[src/rtl/matrix_mac_if.sv]
// matrix_mac_if: valid/ready handshake bundle for matrix_mac_unit.
//   master: in_valid, mode, a, b, out_ready -> ; <- in_ready, out_valid, result
//   slave : mirror of master
interface matrix_mac_if #(
    parameter int WIDTH_V = 128
);
    logic               in_valid;
    logic               in_ready;
    logic [1:0]         mode;
    logic [WIDTH_V-1:0] a;
    logic [WIDTH_V-1:0] b;
    logic               out_valid;
    logic               out_ready;
    logic [WIDTH_V-1:0] result;
    modport master(output in_valid, mode, a, b, out_ready, input in_ready, out_valid, result);
    modport slave(input in_valid, mode, a, b, out_ready, output in_ready, out_valid, result);
endinterface

[src/rtl/matrix_mac_unit.sv]
// matrix_mac_unit: multi-cycle DIM x DIM unsigned matmul (one row per clock) or one-clock elementwise mul/add.
//   clk, rst : clock, synchronous active-high reset
//   bus      : matrix_mac_if.slave (in_valid/in_ready, mode, a, b, out_valid/out_ready, result)
//   SATURATE_EN defined: clamp results to all ones; otherwise keep low BITS_INDEX bits.
module matrix_mac_unit #(
    parameter int DIM        = 4,
    parameter int BITS_INDEX = 8,
    parameter int WIDTH_V    = DIM * DIM * BITS_INDEX
) (
    input logic         clk,
    input logic         rst,
    matrix_mac_if.slave bus
);
    localparam int N     = DIM * DIM;
    localparam int ACC_W = 2 * BITS_INDEX + $clog2(DIM);
    localparam int ROW_W = $clog2(DIM);
    localparam int RW    = BITS_INDEX * DIM;

    typedef enum logic [1:0] {IDLE, BUSY, DONE} state_t;

    state_t               state;
    logic [WIDTH_V-1:0]   a_q;
    logic [WIDTH_V-1:0]   b_q;
    logic [WIDTH_V-1:0]   res_q;
    logic [1:0]           mode_q;
    logic [ROW_W-1:0]     row;
    logic                 in_ready_q;
    logic                 out_valid_q;
    logic [RW-1:0]        row_val;
    logic [WIDTH_V-1:0]   elem_val;

    // Element 0 sits at the MSBs.
    function automatic logic [BITS_INDEX-1:0] el(input logic [WIDTH_V-1:0] v, input int idx);
        return v[BITS_INDEX*(N-idx)-1 -: BITS_INDEX];
    endfunction

    function automatic logic [BITS_INDEX-1:0] reduce(input logic [ACC_W-1:0] v);
`ifdef SATURATE_EN
        return ((v >> BITS_INDEX) != '0) ? '1 : BITS_INDEX'(v);
`else
        return BITS_INDEX'(v);
`endif
    endfunction

    function automatic logic [ACC_W-1:0] dot(input logic [WIDTH_V-1:0] x, input logic [WIDTH_V-1:0] y,
                                             input int r, input int j);
        logic [ACC_W-1:0] s;
        s = '0;
        for (int k = 0; k < DIM; k++)
            s += ACC_W'(el(x, r*DIM+k)) * ACC_W'(el(y, k*DIM+j));
        return s;
    endfunction

    always_comb begin
        row_val = '0;
        for (int j = 0; j < DIM; j++)
            row_val[BITS_INDEX*(DIM-j)-1 -: BITS_INDEX] = reduce(dot(a_q, b_q, int'(row), j));
    end

    always_comb begin
        elem_val = '0;
        for (int i = 0; i < N; i++)
            elem_val[BITS_INDEX*(N-i)-1 -: BITS_INDEX] = reduce(mode_q == 2'b01
                ? ACC_W'(el(a_q, i)) * ACC_W'(el(b_q, i))
                : ACC_W'(el(a_q, i)) + ACC_W'(el(b_q, i)));
    end

    always_ff @(posedge clk) begin
        if (rst) begin
            state       <= IDLE;
            row         <= '0;
            res_q       <= '0;
            in_ready_q  <= 1'b1;
            out_valid_q <= 1'b0;
        end else begin
            case (state)
                IDLE: if (bus.in_valid) begin
                    a_q        <= bus.a;
                    b_q        <= bus.b;
                    mode_q     <= bus.mode;
                    res_q      <= '0;
                    row        <= '0;
                    in_ready_q <= 1'b0;
                    state      <= BUSY;
                end
                BUSY: if (mode_q == 2'b00) begin
                    res_q[RW*(DIM-int'(row))-1 -: RW] <= row_val;
                    row <= row + 1'b1;
                    if (row == ROW_W'(DIM-1)) begin
                        out_valid_q <= 1'b1;
                        state       <= DONE;
                    end
                end else begin
                    // Reserved mode leaves the cleared result untouched.
                    if (mode_q != 2'b11)
                        res_q <= elem_val;
                    out_valid_q <= 1'b1;
                    state       <= DONE;
                end
                DONE: if (bus.out_ready) begin
                    out_valid_q <= 1'b0;
                    in_ready_q  <= 1'b1;
                    state       <= IDLE;
                end
                default: state <= IDLE;
            endcase
        end
    end

    assign bus.in_ready  = in_ready_q;
    assign bus.out_valid = out_valid_q;
    assign bus.result    = res_q;
endmodule

[src/flat_wrapper.sv]
// flat-port wrapper written by rule: the top's interface ports become plain ports
module matrix_mac_unit_flat 
#(
    parameter int DIM        = 4,
    parameter int BITS_INDEX = 8,
    parameter int WIDTH_V    = DIM * DIM * BITS_INDEX
)
  (clk, rst, bus_in_valid, bus_mode, bus_a, bus_b, bus_out_ready, bus_in_ready, bus_out_valid, bus_result);
  matrix_mac_if #(.WIDTH_V(WIDTH_V)) bus_i ();
  input logic clk;
  input logic rst;
  input wire logic [$bits(bus_i.in_valid)-1:0] bus_in_valid;
  input wire logic [$bits(bus_i.mode)-1:0] bus_mode;
  input wire logic [$bits(bus_i.a)-1:0] bus_a;
  input wire logic [$bits(bus_i.b)-1:0] bus_b;
  input wire logic [$bits(bus_i.out_ready)-1:0] bus_out_ready;
  output wire logic [$bits(bus_i.in_ready)-1:0] bus_in_ready;
  output wire logic [$bits(bus_i.out_valid)-1:0] bus_out_valid;
  output wire logic [$bits(bus_i.result)-1:0] bus_result;
  assign bus_i.in_valid = bus_in_valid;
  assign bus_i.mode = bus_mode;
  assign bus_i.a = bus_a;
  assign bus_i.b = bus_b;
  assign bus_i.out_ready = bus_out_ready;
  assign bus_in_ready = bus_i.in_ready;
  assign bus_out_valid = bus_i.out_valid;
  assign bus_result = bus_i.result;
  matrix_mac_unit #(.DIM(DIM), .BITS_INDEX(BITS_INDEX), .WIDTH_V(WIDTH_V)) u_core (.clk(clk), .rst(rst), .bus(bus_i));
endmodule
[config.mk]
export PLATFORM = asap7
export DESIGN_NAME = matrix_mac_unit_flat
export DESIGN_NICKNAME = d
export VERILOG_FILES = /design/src/rtl/matrix_mac_if.sv /design/src/rtl/matrix_mac_unit.sv /design/src/flat_wrapper.sv
export SDC_FILE = /design/constraint.sdc
export NUM_CORES = 2
export LEC_CHECK = 0
export ABC_AREA = 0
export BUFFER_PORTS_ARGS = -buffer_cell BUFx2_ASAP7_75t_R
export CAP_MARGIN = 20
export CORE_ASPECT_RATIO = 0.5
export CORE_MARGIN = 1
export CORE_UTILIZATION = 57
export CORNER = TC
export CTS_CLUSTER_DIAMETER = 5
export DETAILED_ROUTE_END_ITERATION = 6
export GPL_TIMING_DRIVEN = 0
export PLACE_DENSITY = 0.84
export REMOVE_ABC_BUFFERS = 1
export SYNTH_ARGS = -nofsm -noshare
export SYNTH_HDL_FRONTEND = slang
export SYNTH_SLANG_ARGS = --single-unit
[constraint.sdc]
# times in ps, capacitances in fF
create_clock -name clk -period 1590 [get_ports clk]
set_input_delay 318 -clock clk [delete_from_list [all_inputs] [get_ports clk]]
set_output_delay 318 -clock clk [all_outputs]
set_load 2 [all_outputs]
[asap7_excerpts/config.mk]
# From asap7/config.mk (excerpt)
# The design's config.mk overrides what is set with ?=.
export DONT_USE_CELLS          = *x1p*_ASAP7* *xp*_ASAP7*
export DONT_USE_CELLS          += SDF* ICG*
export IO_PLACER_H             ?= M4
export IO_PLACER_V             ?= M5
export PLACE_DENSITY ?= 0.60
export MIN_ROUTING_LAYER       ?= M2
export MIN_CLK_ROUTING_LAYER   ?= M4
export MAX_ROUTING_LAYER       ?= M7
[asap7_excerpts/tech.lef]
# From asap7/lef/asap7_tech_1x_201209.lef (excerpt)
LAYER M1
  TYPE ROUTING ;
  DIRECTION VERTICAL ;
  PITCH 0.036 ;
  WIDTH 0.018 ;
END M1
LAYER M2
  TYPE ROUTING ;
  DIRECTION HORIZONTAL ;
  WIDTH 0.018 ;
  PITCH 0.045 0.036 ;
END M2
LAYER M3
  TYPE ROUTING ;
  DIRECTION VERTICAL ;
  PITCH 0.036 ;
  WIDTH 0.018 ;
END M3
LAYER M4
  TYPE ROUTING ;
  DIRECTION HORIZONTAL ;
  PITCH 0.048 ;
  WIDTH 0.024 ;
END M4
LAYER M5
  TYPE ROUTING ;
  DIRECTION VERTICAL ;
  PITCH 0.048 ;
  WIDTH 0.024 ;
END M5
LAYER M6
  TYPE ROUTING ;
  DIRECTION HORIZONTAL ;
  PITCH 0.064 ;
  WIDTH 0.032 ;
END M6
LAYER M7
  TYPE ROUTING ;
  DIRECTION VERTICAL ;
  PITCH 0.064 ;
  WIDTH 0.032 ;
  TYPE ROUTING ;
  DIRECTION VERTICAL ;
END M7
# From asap7/lef/asap7sc7p5t_28_R_1x_220121a.lef (excerpt)
SITE asap7sc7p5t
  CLASS CORE ;
  SIZE 0.054 BY 0.270 ;
END asap7sc7p5t
[asap7_excerpts/setRC.tcl]
# From asap7/setRC.tcl (excerpt)
# kohm/um and fF/um, for estimates until the routed wires are extracted.
set_layer_rc -layer M2 -resistance 4.62311E-02 -capacitance 1.84542E-01
set_layer_rc -layer M3 -resistance 3.63251E-02 -capacitance 1.53955E-01
set_layer_rc -layer M4 -resistance 2.03083E-02 -capacitance 1.89434E-01
set_layer_rc -layer M5 -resistance 1.93005E-02 -capacitance 1.71593E-01
set_layer_rc -layer M6 -resistance 1.18619E-02 -capacitance 1.76146E-01
set_layer_rc -layer M7 -resistance 1.25311E-02 -capacitance 1.47030E-01
set_wire_rc -signal -resistance 3.23151E-02 -capacitance 1.73323E-01
set_wire_rc -clock -resistance 5.13971E-02 -capacitance 1.44549E-01
[asap7_excerpts/cells.lib]
/* Excerpt of the cell library that the flow read, with its values unchanged. Cells: for some kinds
   of gate, the type with the most total area after synthesis. Some cells of the worst setup path
   after layout are included. Some of that path's arcs have their delay table, with only the index
   points near the path's slews and loads. Of an arc's conditions, only those that set its delay on
   the path are kept. The other tables are samples, cut to their first index points. All files have
   the units and conditions of the first. Other cells, attributes and tables are omitted. */
/* asap7/lib/NLDM/asap7sc7p5t_AO_RVT_TT_nldm_211120.lib.gz */
library (asap7sc7p5t_AO_RVT_TT_nldm_211120) {
  delay_model : table_lookup;
  capacitive_load_unit (1,ff);
  leakage_power_unit : "1pW";
  time_unit : "1ps";
  voltage_unit : "1V";
  input_threshold_pct_fall : 50;
  input_threshold_pct_rise : 50;
  nom_temperature : 25;
  nom_voltage : 0.7;
  output_threshold_pct_fall : 50;
  output_threshold_pct_rise : 50;
  slew_lower_threshold_pct_fall : 10;
  slew_lower_threshold_pct_rise : 10;
  slew_upper_threshold_pct_fall : 90;
  slew_upper_threshold_pct_rise : 90;
  operating_conditions (PVT_0P7V_25C) {
    process : 1;
    temperature : 25;
    voltage : 0.7;
  }
  lu_table_template (delay_template_7x7_x1) {
    variable_1 : input_net_transition;
    variable_2 : total_output_net_capacitance;
  }
  cell (AOI21x1_ASAP7_75t_R) {
    area : 0.11664;
    pin (Y) {
      direction : output;
      function : "(!A1 * !B) + (!A2 * !B)";
      max_capacitance : 23.04;
      timing () {
        related_pin : "A2";
        timing_sense : negative_unate;
        timing_type : combinational;
        cell_rise (delay_template_7x7_x1) {
          index_1 ("10, 20");
          index_2 ("0.36, 0.72");
          values ( \
            "10.205, 11.6247", \
            "12.4691, 14.1163" \
          );
        }
      }
    }
    pin (A1) {
      direction : input;
      capacitance : 1.11252;
    }
    pin (A2) {
      direction : input;
      capacitance : 0.963289;
    }
    pin (B) {
      direction : input;
      capacitance : 1.13437;
    }
  }
}
/* asap7/lib/NLDM/asap7sc7p5t_INVBUF_RVT_TT_nldm_220122.lib.gz */
library (asap7sc7p5t_INVBUF_RVT_TT_nldm_211120) {
  lu_table_template (delay_template_7x7_x1) {
    variable_1 : input_net_transition;
    variable_2 : total_output_net_capacitance;
  }
  cell (INVx1_ASAP7_75t_R) {
    area : 0.04374;
    leakage_power () {
      value : 51.1588;
    }
    pin (Y) {
      direction : output;
      function : "!A";
      max_capacitance : 46.08;
      timing () {
        related_pin : "A";
        timing_sense : negative_unate;
        timing_type : combinational;
        cell_rise (delay_template_7x7_x1) {
          index_1 ("20, 40");
          index_2 ("1.44, 2.88");
          values ( \
            "15.2686, 21.1646", \
            "20.6986, 28.2361" \
          );
        }
      }
    }
    pin (A) {
      direction : input;
      capacitance : 0.619928;
    }
  }
}
/* asap7/lib/NLDM/asap7sc7p5t_OA_RVT_TT_nldm_211120.lib.gz */
library (asap7sc7p5t_OA_RVT_TT_nldm_211120) {
  lu_table_template (delay_template_7x7_x1) {
    variable_1 : input_net_transition;
    variable_2 : total_output_net_capacitance;
  }
  cell (OA33x2_ASAP7_75t_R) {
    area : 0.1458;
    pin (Y) {
      direction : output;
      function : "(A1 * B1) + (A1 * B2) + (A1 * B3) + (A2 * B1) + (A2 * B2) + (A2 * B3) + (A3 * B1) + (A3 * B2) + (A3 * B3)";
      max_capacitance : 92.16;
      timing () {
        related_pin : "A1";
        timing_sense : positive_unate;
        timing_type : combinational;
        when : "(!A2 * !A3 * B1 * B2 * B3)";
        cell_fall (delay_template_7x7_x1) {
          index_1 ("10, 20, 40");
          index_2 ("1.44, 2.88, 5.76");
          values ( \
            "42.102, 46.4022, 53.1666", \
            "44.0779, 48.3566, 55.1415", \
            "48.0002, 52.2817, 59.0494" \
          );
        }
      }
    }
    pin (A1) {
      direction : input;
      capacitance : 0.515753;
    }
    pin (A2) {
      direction : input;
      capacitance : 0.48583;
    }
    pin (A3) {
      direction : input;
      capacitance : 0.550441;
    }
    pin (B1) {
      direction : input;
      capacitance : 0.548862;
    }
    pin (B2) {
      direction : input;
      capacitance : 0.529477;
    }
    pin (B3) {
      direction : input;
      capacitance : 0.585068;
    }
  }
}
/* asap7/lib/NLDM/asap7sc7p5t_SEQ_RVT_TT_nldm_220123.lib */
library (asap7sc7p5t_SEQ_RVT_TT_nldm_220123) {
  lu_table_template (delay_template_7x7) {
    variable_1 : input_net_transition;
    variable_2 : total_output_net_capacitance;
  }
  power_lut_template (passive_power_template_7x1) {
    variable_1 : input_transition_time;
  }
  cell (DFFHQNx1_ASAP7_75t_R) {
    area : 0.2916;
    leakage_power () {
      value : 229.737;
    }
    pin (QN) {
      direction : output;
      function : "IQN";
      max_capacitance : 46.08;
      timing () {
        related_pin : "CLK";
        timing_sense : non_unate;
        timing_type : rising_edge;
        cell_rise (delay_template_7x7) {
          index_1 ("5, 10, 20");
          index_2 ("23.04, 46.08");
          values ( \
            "142.289, 233.065", \
            "144.016, 234.801", \
            "147.28, 238.056" \
          );
        }
      }
    }
    pin (CLK) {
      direction : input;
      capacitance : 0.474736;
      internal_power () {
        when : "(!D * !QN)";
        fall_power (passive_power_template_7x1) {
          index_1 ("5, 10, 20");
          values ( \
            "0.573837, 0.570405, 0.564506" \
          );
        }
      }
    }
    pin (D) {
      direction : input;
      capacitance : 0.558822;
    }
    ff (IQN,IQNN) {
      clocked_on : "CLK";
      next_state : "!D";
    }
  }
}
/* asap7/lib/NLDM/asap7sc7p5t_SIMPLE_RVT_TT_nldm_211120.lib.gz */
library (asap7sc7p5t_SIMPLE_RVT_TT_nldm_211120) {
  lu_table_template (delay_template_7x7_x1) {
    variable_1 : input_net_transition;
    variable_2 : total_output_net_capacitance;
  }
  cell (AND3x2_ASAP7_75t_R) {
    area : 0.10206;
    pin (Y) {
      direction : output;
      function : "(A * B * C)";
      max_capacitance : 92.16;
      timing () {
        related_pin : "A";
        timing_sense : positive_unate;
        timing_type : combinational;
        cell_fall (delay_template_7x7_x1) {
          index_1 ("10, 20");
          index_2 ("1.44, 2.88, 5.76, 11.52");
          values ( \
            "18.1642, 21.0915, 26.1966, 35.777", \
            "21.6895, 24.5853, 29.6559, 39.1871" \
          );
        }
      }
    }
    pin (A) {
      direction : input;
      capacitance : 0.590458;
    }
    pin (B) {
      direction : input;
      capacitance : 0.550805;
    }
    pin (C) {
      direction : input;
      capacitance : 0.584114;
    }
  }
  cell (FAx1_ASAP7_75t_R) {
    area : 0.20412;
    leakage_power () {
      value : 212.189;
    }
    pin (CON) {
      direction : output;
      function : "(!A * !B) + (!A * !CI) + (!B * !CI)";
      max_capacitance : 46.08;
    }
    pin (SN) {
      direction : output;
      function : "(A * B * !CI) + (A * !B * CI) + (!A * B * CI) + (!A * !B * !CI)";
      max_capacitance : 46.08;
    }
    pin (A) {
      direction : input;
      capacitance : 1.82696;
    }
    pin (B) {
      direction : input;
      capacitance : 1.99671;
    }
    pin (CI) {
      direction : input;
      capacitance : 1.49446;
    }
  }
  cell (MAJx2_ASAP7_75t_R) {
    area : 0.13122;
    pin (Y) {
      direction : output;
      function : "(A * B) + (A * C) + (B * C)";
      max_capacitance : 92.16;
      timing () {
        related_pin : "A";
        timing_sense : positive_unate;
        timing_type : combinational;
        when : "(B * !C)";
        cell_fall (delay_template_7x7_x1) {
          index_1 ("80, 160");
          index_2 ("1.44, 2.88");
          values ( \
            "46.0994, 49.8746", \
            "59.1421, 63.1117" \
          );
        }
      }
    }
    pin (A) {
      direction : input;
      capacitance : 0.597618;
    }
    pin (B) {
      direction : input;
      capacitance : 1.12771;
    }
    pin (C) {
      direction : input;
      capacitance : 0.95901;
    }
  }
  cell (NOR2x1_ASAP7_75t_R) {
    area : 0.08748;
    leakage_power () {
      value : 82.0628;
    }
    pin (Y) {
      direction : output;
      function : "(!A * !B)";
      max_capacitance : 46.08;
      timing () {
        related_pin : "A";
        timing_sense : negative_unate;
        timing_type : combinational;
        cell_rise (delay_template_7x7_x1) {
          index_1 ("40, 80, 160");
          index_2 ("11.52, 23.04, 46.08");
          values ( \
            "61.6119, 106.296, 196.011", \
            "72.3288, 116.989, 206.751", \
            "90.5384, 138.6, 228.136" \
          );
        }
      }
    }
    pin (A) {
      direction : input;
      capacitance : 1.00136;
    }
    pin (B) {
      direction : input;
      capacitance : 1.01718;
    }
  }
  cell (XNOR2x2_ASAP7_75t_R) {
    area : 0.16038;
    leakage_power () {
      value : 236.537;
    }
    pin (Y) {
      direction : output;
      function : "(A * B) + (!A * !B)";
      max_capacitance : 92.16;
    }
    pin (A) {
      direction : input;
      capacitance : 0.972655;
    }
    pin (B) {
      direction : input;
      capacitance : 0.940348;
    }
  }
}
Yosys cells after proc, flatten, opt, wreduce, memory -nomap -nowiden
Cells that the tools add are included.
{"block": "word_totals", "ff_bits": 392, "in_bits": 262}
{"block": "op_classes", "n_addsub": 43, "mul": 32, "n_eq_ne": 10, "shift": 6, "n_mux": 36, "bitwise_logic": 1, "reduce_logical": 11}
{"cell": "135-bit by 32-bit variable part select with 8-bit output", "count": 4}
{"cell": "128-bit 2-to-1 mux", "count": 3}
{"cell": "8-bit by 8-bit multiplier with 8-bit output", "count": 32}
{"cell": "128-bit one-hot mux with 2 select lines", "count": 1}
{"cell": "8-bit adder", "count": 28}
{"cell": "32-bit by 33-bit variable shift with 159-bit output (first input constant)", "count": 1}
{"cell": "32-bit by 33-bit variable part select with 159-bit output", "count": 1}
{"cell": "128-bit bitwise mux", "count": 1}
{"cell": "8-bit 2-to-1 mux", "count": 16}
{"cell": "32-bit by 2-bit subtractor with 32-bit output (second input constant)", "count": 4}
{"cell": "6-bit by 29-bit subtractor with 29-bit output (first input constant)", "count": 2}
{"cell": "32-bit negator with 33-bit output", "count": 1}
{"cell": "3-bit AND reduction", "count": 6}
{"cell": "2-bit 2-to-1 mux", "count": 6}
{"cell": "4-bit by 2-bit adder with 5-bit output (second input constant)", "count": 2}
{"cell": "9-bit by 2-bit subtractor with 10-bit output (second input constant)", "count": 1}
{"cell": "2-bit != test (second input constant)", "count": 3}
{"cell": "2-bit one-hot mux with 3 select lines", "count": 1}
{"cell": "2-bit nonzero test", "count": 3}
{"cell": "5-bit by 4-bit subtractor with 6-bit output (first input constant)", "count": 1}
{"cell": "5-bit by 5-bit subtractor with 6-bit output (first input constant)", "count": 1}
{"cell": "4-bit by 1-bit adder with 5-bit output (second input constant)", "count": 1}
{"cell": "1-bit 2-to-1 mux", "count": 5}
{"cell": "2-bit by 1-bit equality test with 1-bit output (second input constant)", "count": 2}
{"cell": "other kinds (10)", "count": 13}

Depth between registers and ports, before layout
{"block": "logic_depth", "depth_word": 12, "depth_mapped": 36, "depth_no_buf": 31}

Worst setup path after synthesis
No wires, ideal clock.
{"block": "synth_path", "kind": "reg-to-reg", "startpoint": "register u_core.row[0]", "endpoint": "register u_core.res_q[71] (netlist: u_core.bus.result[71])", "setup_ps": 20.6, "t_arrival_ps": 1169.9, "required_ps": 1569.4, "path_slack_ps": 399.5, "path_stages_with_launch": 35, "period_less_slack_ps": 1190.5, "cell_sequence": "DFFHQNx1 BUFx6f BUFx2 NAND2x1 OA211x2 NOR2x1 BUFx2 BUFx2 BUFx2 NOR2x1 FAx1 INVx1 FAx1 INVx1 FAx1 INVx1 FAx1 INVx1 FAx1 INVx1 FAx1 INVx1 FAx1 INVx1 FAx1 MAJx2 MAJx2 XNOR2x2 XNOR2x1 XNOR2x2 XNOR2x2 XNOR2x2 AND3x2 OA33x2 AOI21x1"}
{"block": "synth_between", "elab_chain_len": 12, "word_cells_on_any_way": 51, "cone_classes": "26 x add/sub; 16 x mul; 6 x shift; 3 x mux"}
{"element": "from (decl)", "line_no": "matrix_mac_unit.sv:26", "source": "logic [ROW_W-1:0] row;"}
{"element": "from (signal assigned)", "line_no": "matrix_mac_unit.sv:88", "source": "row <= row + 1'b1;"}
{"element": "4-bit by 1-bit adder with 5-bit output", "line_no": "matrix_mac_unit.sv:50", "source": "s += ACC_W'(el(x, r*DIM+k)) * ACC_W'(el(y, k*DIM+j));"}
{"element": "5-bit by 5-bit subtractor with 6-bit output", "line_no": "matrix_mac_unit.sv:34", "source": "return v[BITS_INDEX*(N-idx)-1 -: BITS_INDEX];"}
{"element": "32-bit by 2-bit subtractor with 32-bit output", "line_no": "matrix_mac_unit.sv:34"}
{"element": "135-bit by 32-bit variable part select with 8-bit output", "line_no": "matrix_mac_unit.sv:34"}
{"element": "8-bit by 8-bit multiplier with 8-bit output", "line_no": "matrix_mac_unit.sv:50"}
{"element": "8-bit adder (3 in a row)", "line_no": "matrix_mac_unit.sv:50"}
{"element": "32-bit by 33-bit variable part select with 159-bit output", "line_no": "matrix_mac_unit.sv:87", "source": "res_q[RW*(DIM-int'(row))-1 -: RW] <= row_val;"}
{"element": "128-bit bitwise mux (*)", "line_no": "matrix_mac_unit.sv:87"}
{"element": "128-bit 2-to-1 mux (*)", "line_no": "matrix_mac_unit.sv:86", "source": "BUSY: if (mode_q == 2'b00) begin"}
{"element": "128-bit one-hot mux with 2 select lines (*)", "line_no": "matrix_mac_unit.sv:76", "source": "case (state)"}
{"element": "to (signal, indexed assignment)", "line_no": "matrix_mac_unit.sv:87"}
{"element": "to (signal assigned)", "line_no": "matrix_mac_unit.sv:96", "source": "res_q <= elem_val;"}
{"element": "to (decl)", "line_no": "matrix_mac_unit.sv:24", "source": "logic [WIDTH_V-1:0] res_q;"}
Mark *: on every way between the ends. The rest lies on a longest branch, timed or not.
A chain may end at the register's enable or synchronous reset.

Final worst setup path
{"block": "layout_path", "startpoint": "register u_core.row[1]", "endpoint": "register u_core.res_q[7] (netlist: u_core.bus.result[7])"}
Same word-level chain as after synthesis.

The excerpt's cells in the synthesized netlist
{"cell_type": "DFFHQNx1", "count": 392, "total_area_um2": 114.307}
{"cell_type": "FAx1", "count": 552, "total_area_um2": 112.674}
{"cell_type": "XNOR2x2", "count": 684, "total_area_um2": 109.700}
{"cell_type": "NOR2x1", "count": 1005, "total_area_um2": 87.917}
{"cell_type": "INVx1", "count": 951, "total_area_um2": 41.597}
{"cell_type": "MAJx2", "count": 66, "total_area_um2": 8.661}
{"cell_type": "AOI21x1", "count": 23, "total_area_um2": 2.683}
{"cell_type": "OA33x2", "count": 3, "total_area_um2": 0.437}
{"cell_type": "AND3x2", "count": 3, "total_area_um2": 0.306}
{"cell_type": "types not in the excerpt (39)", "count": 2637, "total_area_um2": 275.212}
{"cell_type": "total", "count": 6316, "total_area_um2": 753.494}

Cell delays on the worst setup path of the routed design
Extracted parasitics: loads include the wires, and delays are computed at the effective capacitance, not at the whole load.
{"block": "layout_path_start", "kind": "reg-to-reg", "launch_clock_arrival_ps": 96.4}
{"cell_type": "DFFHQNx1", "pins": "CLK to QN", "edge_in_out": "rise to rise", "input_wire_delay_ps": 0.0, "in_slew_ps": 12.2, "load_fF": 30.69, "arc_delay_ps": 171.9}
{"cell_type": "INVx2", "pins": "A to Y", "edge_in_out": "rise to fall", "input_wire_delay_ps": 3.7, "in_slew_ps": 290.1, "load_fF": 30.13, "arc_delay_ps": 132.0}
{"cell_type": "OA211x2", "pins": "C to Y", "edge_in_out": "fall to fall", "input_wire_delay_ps": 2.5, "in_slew_ps": 175.4, "load_fF": 14.56, "arc_delay_ps": 116.1}
{"cell_type": "NOR2x1", "pins": "A to Y", "edge_in_out": "fall to rise", "input_wire_delay_ps": 3.3, "in_slew_ps": 67.1, "load_fF": 30.21, "arc_delay_ps": 136.9}
{"cell_type": "NOR2x1", "pins": "B to Y", "edge_in_out": "rise to fall", "input_wire_delay_ps": 8.8, "in_slew_ps": 281.9, "load_fF": 2.19, "arc_delay_ps": 52.3}
{"cell_type": "XNOR2x2", "pins": "A to Y", "edge_in_out": "fall to rise", "input_wire_delay_ps": 0.2, "in_slew_ps": 62.4, "load_fF": 1.03, "arc_delay_ps": 39.1}
{"cell_type": "XNOR2x2", "pins": "B to Y", "edge_in_out": "rise to fall", "input_wire_delay_ps": 0.1, "in_slew_ps": 11.5, "load_fF": 1.79, "arc_delay_ps": 36.8}
{"cell_type": "FAx1", "pins": "CI to CON", "edge_in_out": "fall to rise", "input_wire_delay_ps": 0.3, "in_slew_ps": 14.1, "load_fF": 2.05, "arc_delay_ps": 31.9}
{"cell_type": "FAx1", "pins": "CON to SN", "edge_in_out": "rise to fall", "input_wire_delay_ps": 0.0, "in_slew_ps": 58.1, "load_fF": 0.84, "arc_delay_ps": 21.7}
{"cell_type": "INVx1", "pins": "A to Y", "edge_in_out": "fall to rise", "input_wire_delay_ps": 0.1, "in_slew_ps": 32.2, "load_fF": 1.65, "arc_delay_ps": 19.5}
{"cell_type": "FAx1", "pins": "CI to CON", "edge_in_out": "rise to fall", "input_wire_delay_ps": 0.1, "in_slew_ps": 22.9, "load_fF": 1.88, "arc_delay_ps": 26.7}
{"cell_type": "FAx1", "pins": "CON to SN", "edge_in_out": "fall to rise", "input_wire_delay_ps": 0.0, "in_slew_ps": 39.9, "load_fF": 0.89, "arc_delay_ps": 23.0}
{"cell_type": "[... 12 more ...]"}
{"cell_type": "INVx1", "pins": "A to Y", "edge_in_out": "rise to fall", "input_wire_delay_ps": 0.1, "in_slew_ps": 44.0, "load_fF": 2.11, "arc_delay_ps": 21.6}
{"cell_type": "FAx1", "pins": "B to SN", "edge_in_out": "fall to fall", "input_wire_delay_ps": 0.1, "in_slew_ps": 25.0, "load_fF": 2.73, "arc_delay_ps": 80.4}
{"cell_type": "MAJx2", "pins": "A to Y", "edge_in_out": "fall to fall", "input_wire_delay_ps": 0.1, "in_slew_ps": 83.5, "load_fF": 1.04, "arc_delay_ps": 45.6}
{"cell_type": "MAJx2", "pins": "C to Y", "edge_in_out": "fall to fall", "input_wire_delay_ps": 0.1, "in_slew_ps": 13.2, "load_fF": 2.71, "arc_delay_ps": 32.5}
{"cell_type": "XNOR2x2", "pins": "A to Y", "edge_in_out": "fall to rise", "input_wire_delay_ps": 0.7, "in_slew_ps": 17.7, "load_fF": 1.73, "arc_delay_ps": 32.8}
{"cell_type": "XNOR2x1", "pins": "B to Y", "edge_in_out": "rise to rise", "input_wire_delay_ps": 0.2, "in_slew_ps": 13.8, "load_fF": 1.03, "arc_delay_ps": 22.3}
{"cell_type": "XNOR2x2", "pins": "B to Y", "edge_in_out": "rise to fall", "input_wire_delay_ps": 0.1, "in_slew_ps": 17.2, "load_fF": 1.11, "arc_delay_ps": 36.6}
{"cell_type": "XNOR2x2", "pins": "B to Y", "edge_in_out": "fall to rise", "input_wire_delay_ps": 0.1, "in_slew_ps": 10.7, "load_fF": 1.61, "arc_delay_ps": 30.3}
{"cell_type": "XNOR2x2", "pins": "A to Y", "edge_in_out": "rise to fall", "input_wire_delay_ps": 0.2, "in_slew_ps": 13.3, "load_fF": 1.87, "arc_delay_ps": 37.5}
{"cell_type": "AND3x2", "pins": "A to Y", "edge_in_out": "fall to fall", "input_wire_delay_ps": 0.1, "in_slew_ps": 13.6, "load_fF": 3.28, "arc_delay_ps": 22.7}
{"cell_type": "OA33x2", "pins": "A1 to Y", "edge_in_out": "fall to fall", "input_wire_delay_ps": 0.7, "in_slew_ps": 16.1, "load_fF": 1.42, "arc_delay_ps": 43.2}
{"cell_type": "AOI21x1", "pins": "A2 to Y", "edge_in_out": "fall to rise", "input_wire_delay_ps": 0.2, "in_slew_ps": 19.7, "load_fF": 0.68, "arc_delay_ps": 13.8}
{"block": "layout_capture", "t_arrival_ps": 1634.2, "required_ps": 1666.3, "path_slack_ps": 32.1}

==> flow_summary.json <==
{
  "routed_via_density": 8.50,
  "yosys.area_share.simple": 0.219,
  "skew_ps": 17.8,
  "syn_to_final_growth_pct": 6.82,
  "io_buffers": 391,
  "die-area_um2": 1480,
  "cts.sinks": 392,
  "wl_um": 21500,
  "grt_pass1_wl_um": 30700,
  "dr_total_vias": 56900,
  "finalHoldViolations": 0,
  "syn_area_um2": 753,
  "final_util": 0.618,
  "clk_latency_ps": 103,
  "grt_max_degree": 46,
  "synth_flop_cell": "DFFHQNx1",
  "critPathRequiredTime_ps": 1666,
  "synthCells": 6316,
  "maxSlewViolCount": 0,
  "synth-seq-cells": 392,
  "core-area_um2": 1300,
  "die_w_um": 53.4,
  "synth_xor_area_frac": 0.198,
  "route.detailed.drc": 0,
  "clockBufferDepth": 3,
  "worstMarginPinSlew_ps": 291,
  "hpwl_um": 16200,
  "syn_avg_cell_area_um2": 0.119,
  "hold_buffers": 0,
  "path_class": "register to register",
  "ioPinCount": 392,
  "timing.fmax_ghz": 0.642,
  "relSlewSlack": 0.0920,
  "dr.first_iter.drc_count": 1661,
  "status": "finished, final reports clean",
  "cts_tree": "done",
  "final_nets": 7183,
  "die_h_um": 27.7,
  "clockRootBuffer": "BUFx16f",
  "initial_core_util": 0.578,
  "cts_made_buffers": 53,
  "synth_compound_area_frac": 0.169,
  "finalCritPeriodShare": 0.980,
  "hold_class": "register to register",
  "grt_pass1_vias": 51600,
  "drt_pass1_iterations": 5,
  "synth_comb_area_leader": "simple AND/OR/NAND/NOR gates",
  "critPathMaxFanout": 38,
  "drive_gt1_frac": 0.398,
  "antenna-diode-count": 0,
  "h-tree-depth": 2,
  "finalSetupViolations": 0,
  "synth_area_leaders": "DFFHQNx1 (15%), FAx1 (15%), XNOR2x2 (15%)",
  "ys_warn_count": 1,
  "worst_setup_path_end_kind": "register",
  "yosysSeqAreaShare": 0.152,
  "fin_crit_ps": 1558,
  "synthDistinctLibCells": 48,
  "maxCapViolCount": 0,
  "synthArstFlopShare": 0,
  "rows": 94,
  "ant_nets": 0,
  "synth.most_common_cell": "NOR2x1",
  "grtUsageTotal": 0.170,
  "yosysTopAreaCell": "DFFHQNx1",
  "path_clk_slew_ps": 13,
  "crit_slowest_cell": "DFFHQNx1",
  "startpoint_type": "register",
  "wl_per_cell_um": 3.20,
  "cp_data_arrival_time_ps": 1634,
  "rsz0062_at_grt": "no",
  "yosys.area.top_type_share": 0.152,
  "critPathMaxStageDelay_ps": 172,
  "gp_congestion": 0.681,
  "crit_top_cell": "FAx1",
  "grt-ovfl-total": 0,
  "synthTopCellsByCount": "NOR2x1 (1005), INVx1 (951), XNOR2x2 (684)",
  "synthAdderAreaFrac": 0.161
}
-- placed cells by master, fill, tap and decap left out, types with 38 or more instances in the layout --
cell type | Yosys | layout
BUFx2 | 405 | 392
OA21x2 | 253 | 253
OR3x1 | 127 | 127
AO221x1 | 83 | 83
AOI211x1 | 70 | 70
XNOR2x1 | 43 | 43
OA211x2 | 301 | 301
AND2x2 | 230 | 230
NAND2x1 | 138 | 138
OR2x2 | 237 | 237
AO21x1 | 297 | 297
FAx1 | 552 | 552
DFFHQNx1 | 392 | 390
BUFx24 | 0 | 58
MAJx2 | 66 | 66
XNOR2x2 | 684 | 684
INVx1 | 951 | 948
XOR2x2 | 199 | 199
NOR2x1 | 1005 | 1005
OR4x1 | 54 | 54
AND3x1 | 38 | 38
-- flip-flops by register name (all words and copies together), names as in the netlist --
register	count
u_core.a_q	128
u_core.b_q	128
u_core.bus.result	128
u_core.mode_q	2
u_core.row	2
u_core.state	2
u_core.bus.in_ready	1
u_core.bus.out_valid	1
-- layout make-up --
cell class / count / area (um^2)
clock buffers: 62 / 25.3
clock inverters: 37 / 10.1
fillers: 5999 / 498
inverters: 953 / 41.8
multi-input cells: 4525 / 562
flip-flops and latches: 392 / 114
well taps: 284 / 8.28
repair buffers: 444 / 42.7
-- per-layer routing --
metal | vias up | GRT usage | wire, um | share of wire
M1 | 18700 | - | - | -
M2 | 30400 | 0.346 | 5660 | 0.26
M5 | 146 | 0.0482 | 1160 | 0.054
M3 | 6382 | 0.328 | 9680 | 0.45
M7 | - | 0.00102 | 24 | 0.0011
M6 | 16 | 0.00327 | 164 | 0.0076
M4 | 1317 | 0.113 | 4780 | 0.22
-- metrics by stage --
stage          TNS, ps  instance area, um^2  hold slack, ps  setup slack [ps]  cells
2_1_floorplan    -20.9                  719            55.8             -7.62   5870
5_1_grt              0                  805            59.0              8.29   6697
4_1_cts              0                  805            58.8              1.29   6695
6_report             0                  805            58.1              32.1   6697
3_5_place_dp         0                  769            57.8              8.92   6596
3_3_place_gp   -131468                  755            58.3              -537   6545
-- what timing repair did --
item | 4_1_cts | 5_1_grt
setup buffers | 0 | 0
gates resized for setup | 0 | 1
endpoints found under the setup margin | 0 | 16
-- kinds of logic (layout without fill, tap and decap cells) --
| logic type | count (synthesis) | in the layout |
|---|---|---|
| simple gates | 1860 | 1860 |
| buf+inv | 1399 | 1496 |
| compound gates | 1121 | 1121 |
| xor+xnor | 926 | 926 |
| fa+ha+maj | 618 | 618 |
| flops | 392 | 392 |
-- worst paths after layout --
kind         cells past startpoint  slack [ps]             startpoint                    end
max                             29          32          u_core.row[1]   u_core.bus.result[7]
min                              1          58  u_core.bus.result[33]  u_core.bus.result[33]
min reg2reg                      1          58  u_core.bus.result[33]  u_core.bus.result[33]
max reg2reg                     29          32          u_core.row[1]   u_core.bus.result[7]
-- worst max-delay path: cells and delay by family, from the launching register on --
| family | cells | cell delay (ps) |
|---|---|---|
| buffers and inverters | 7 | 249 |
| DFF | 1 | 172 |
| AOI/OAI and AO/OA | 3 | 173 |
| xor gates and xnor gates | 7 | 235 |
| and+or+nand+nor | 3 | 212 |
| adders and majority gates | 9 | 474 |
Power is left out: the tool's default activity adds up to more than one toggle a clock period on the data nets, which glitch-free logic cannot reach.
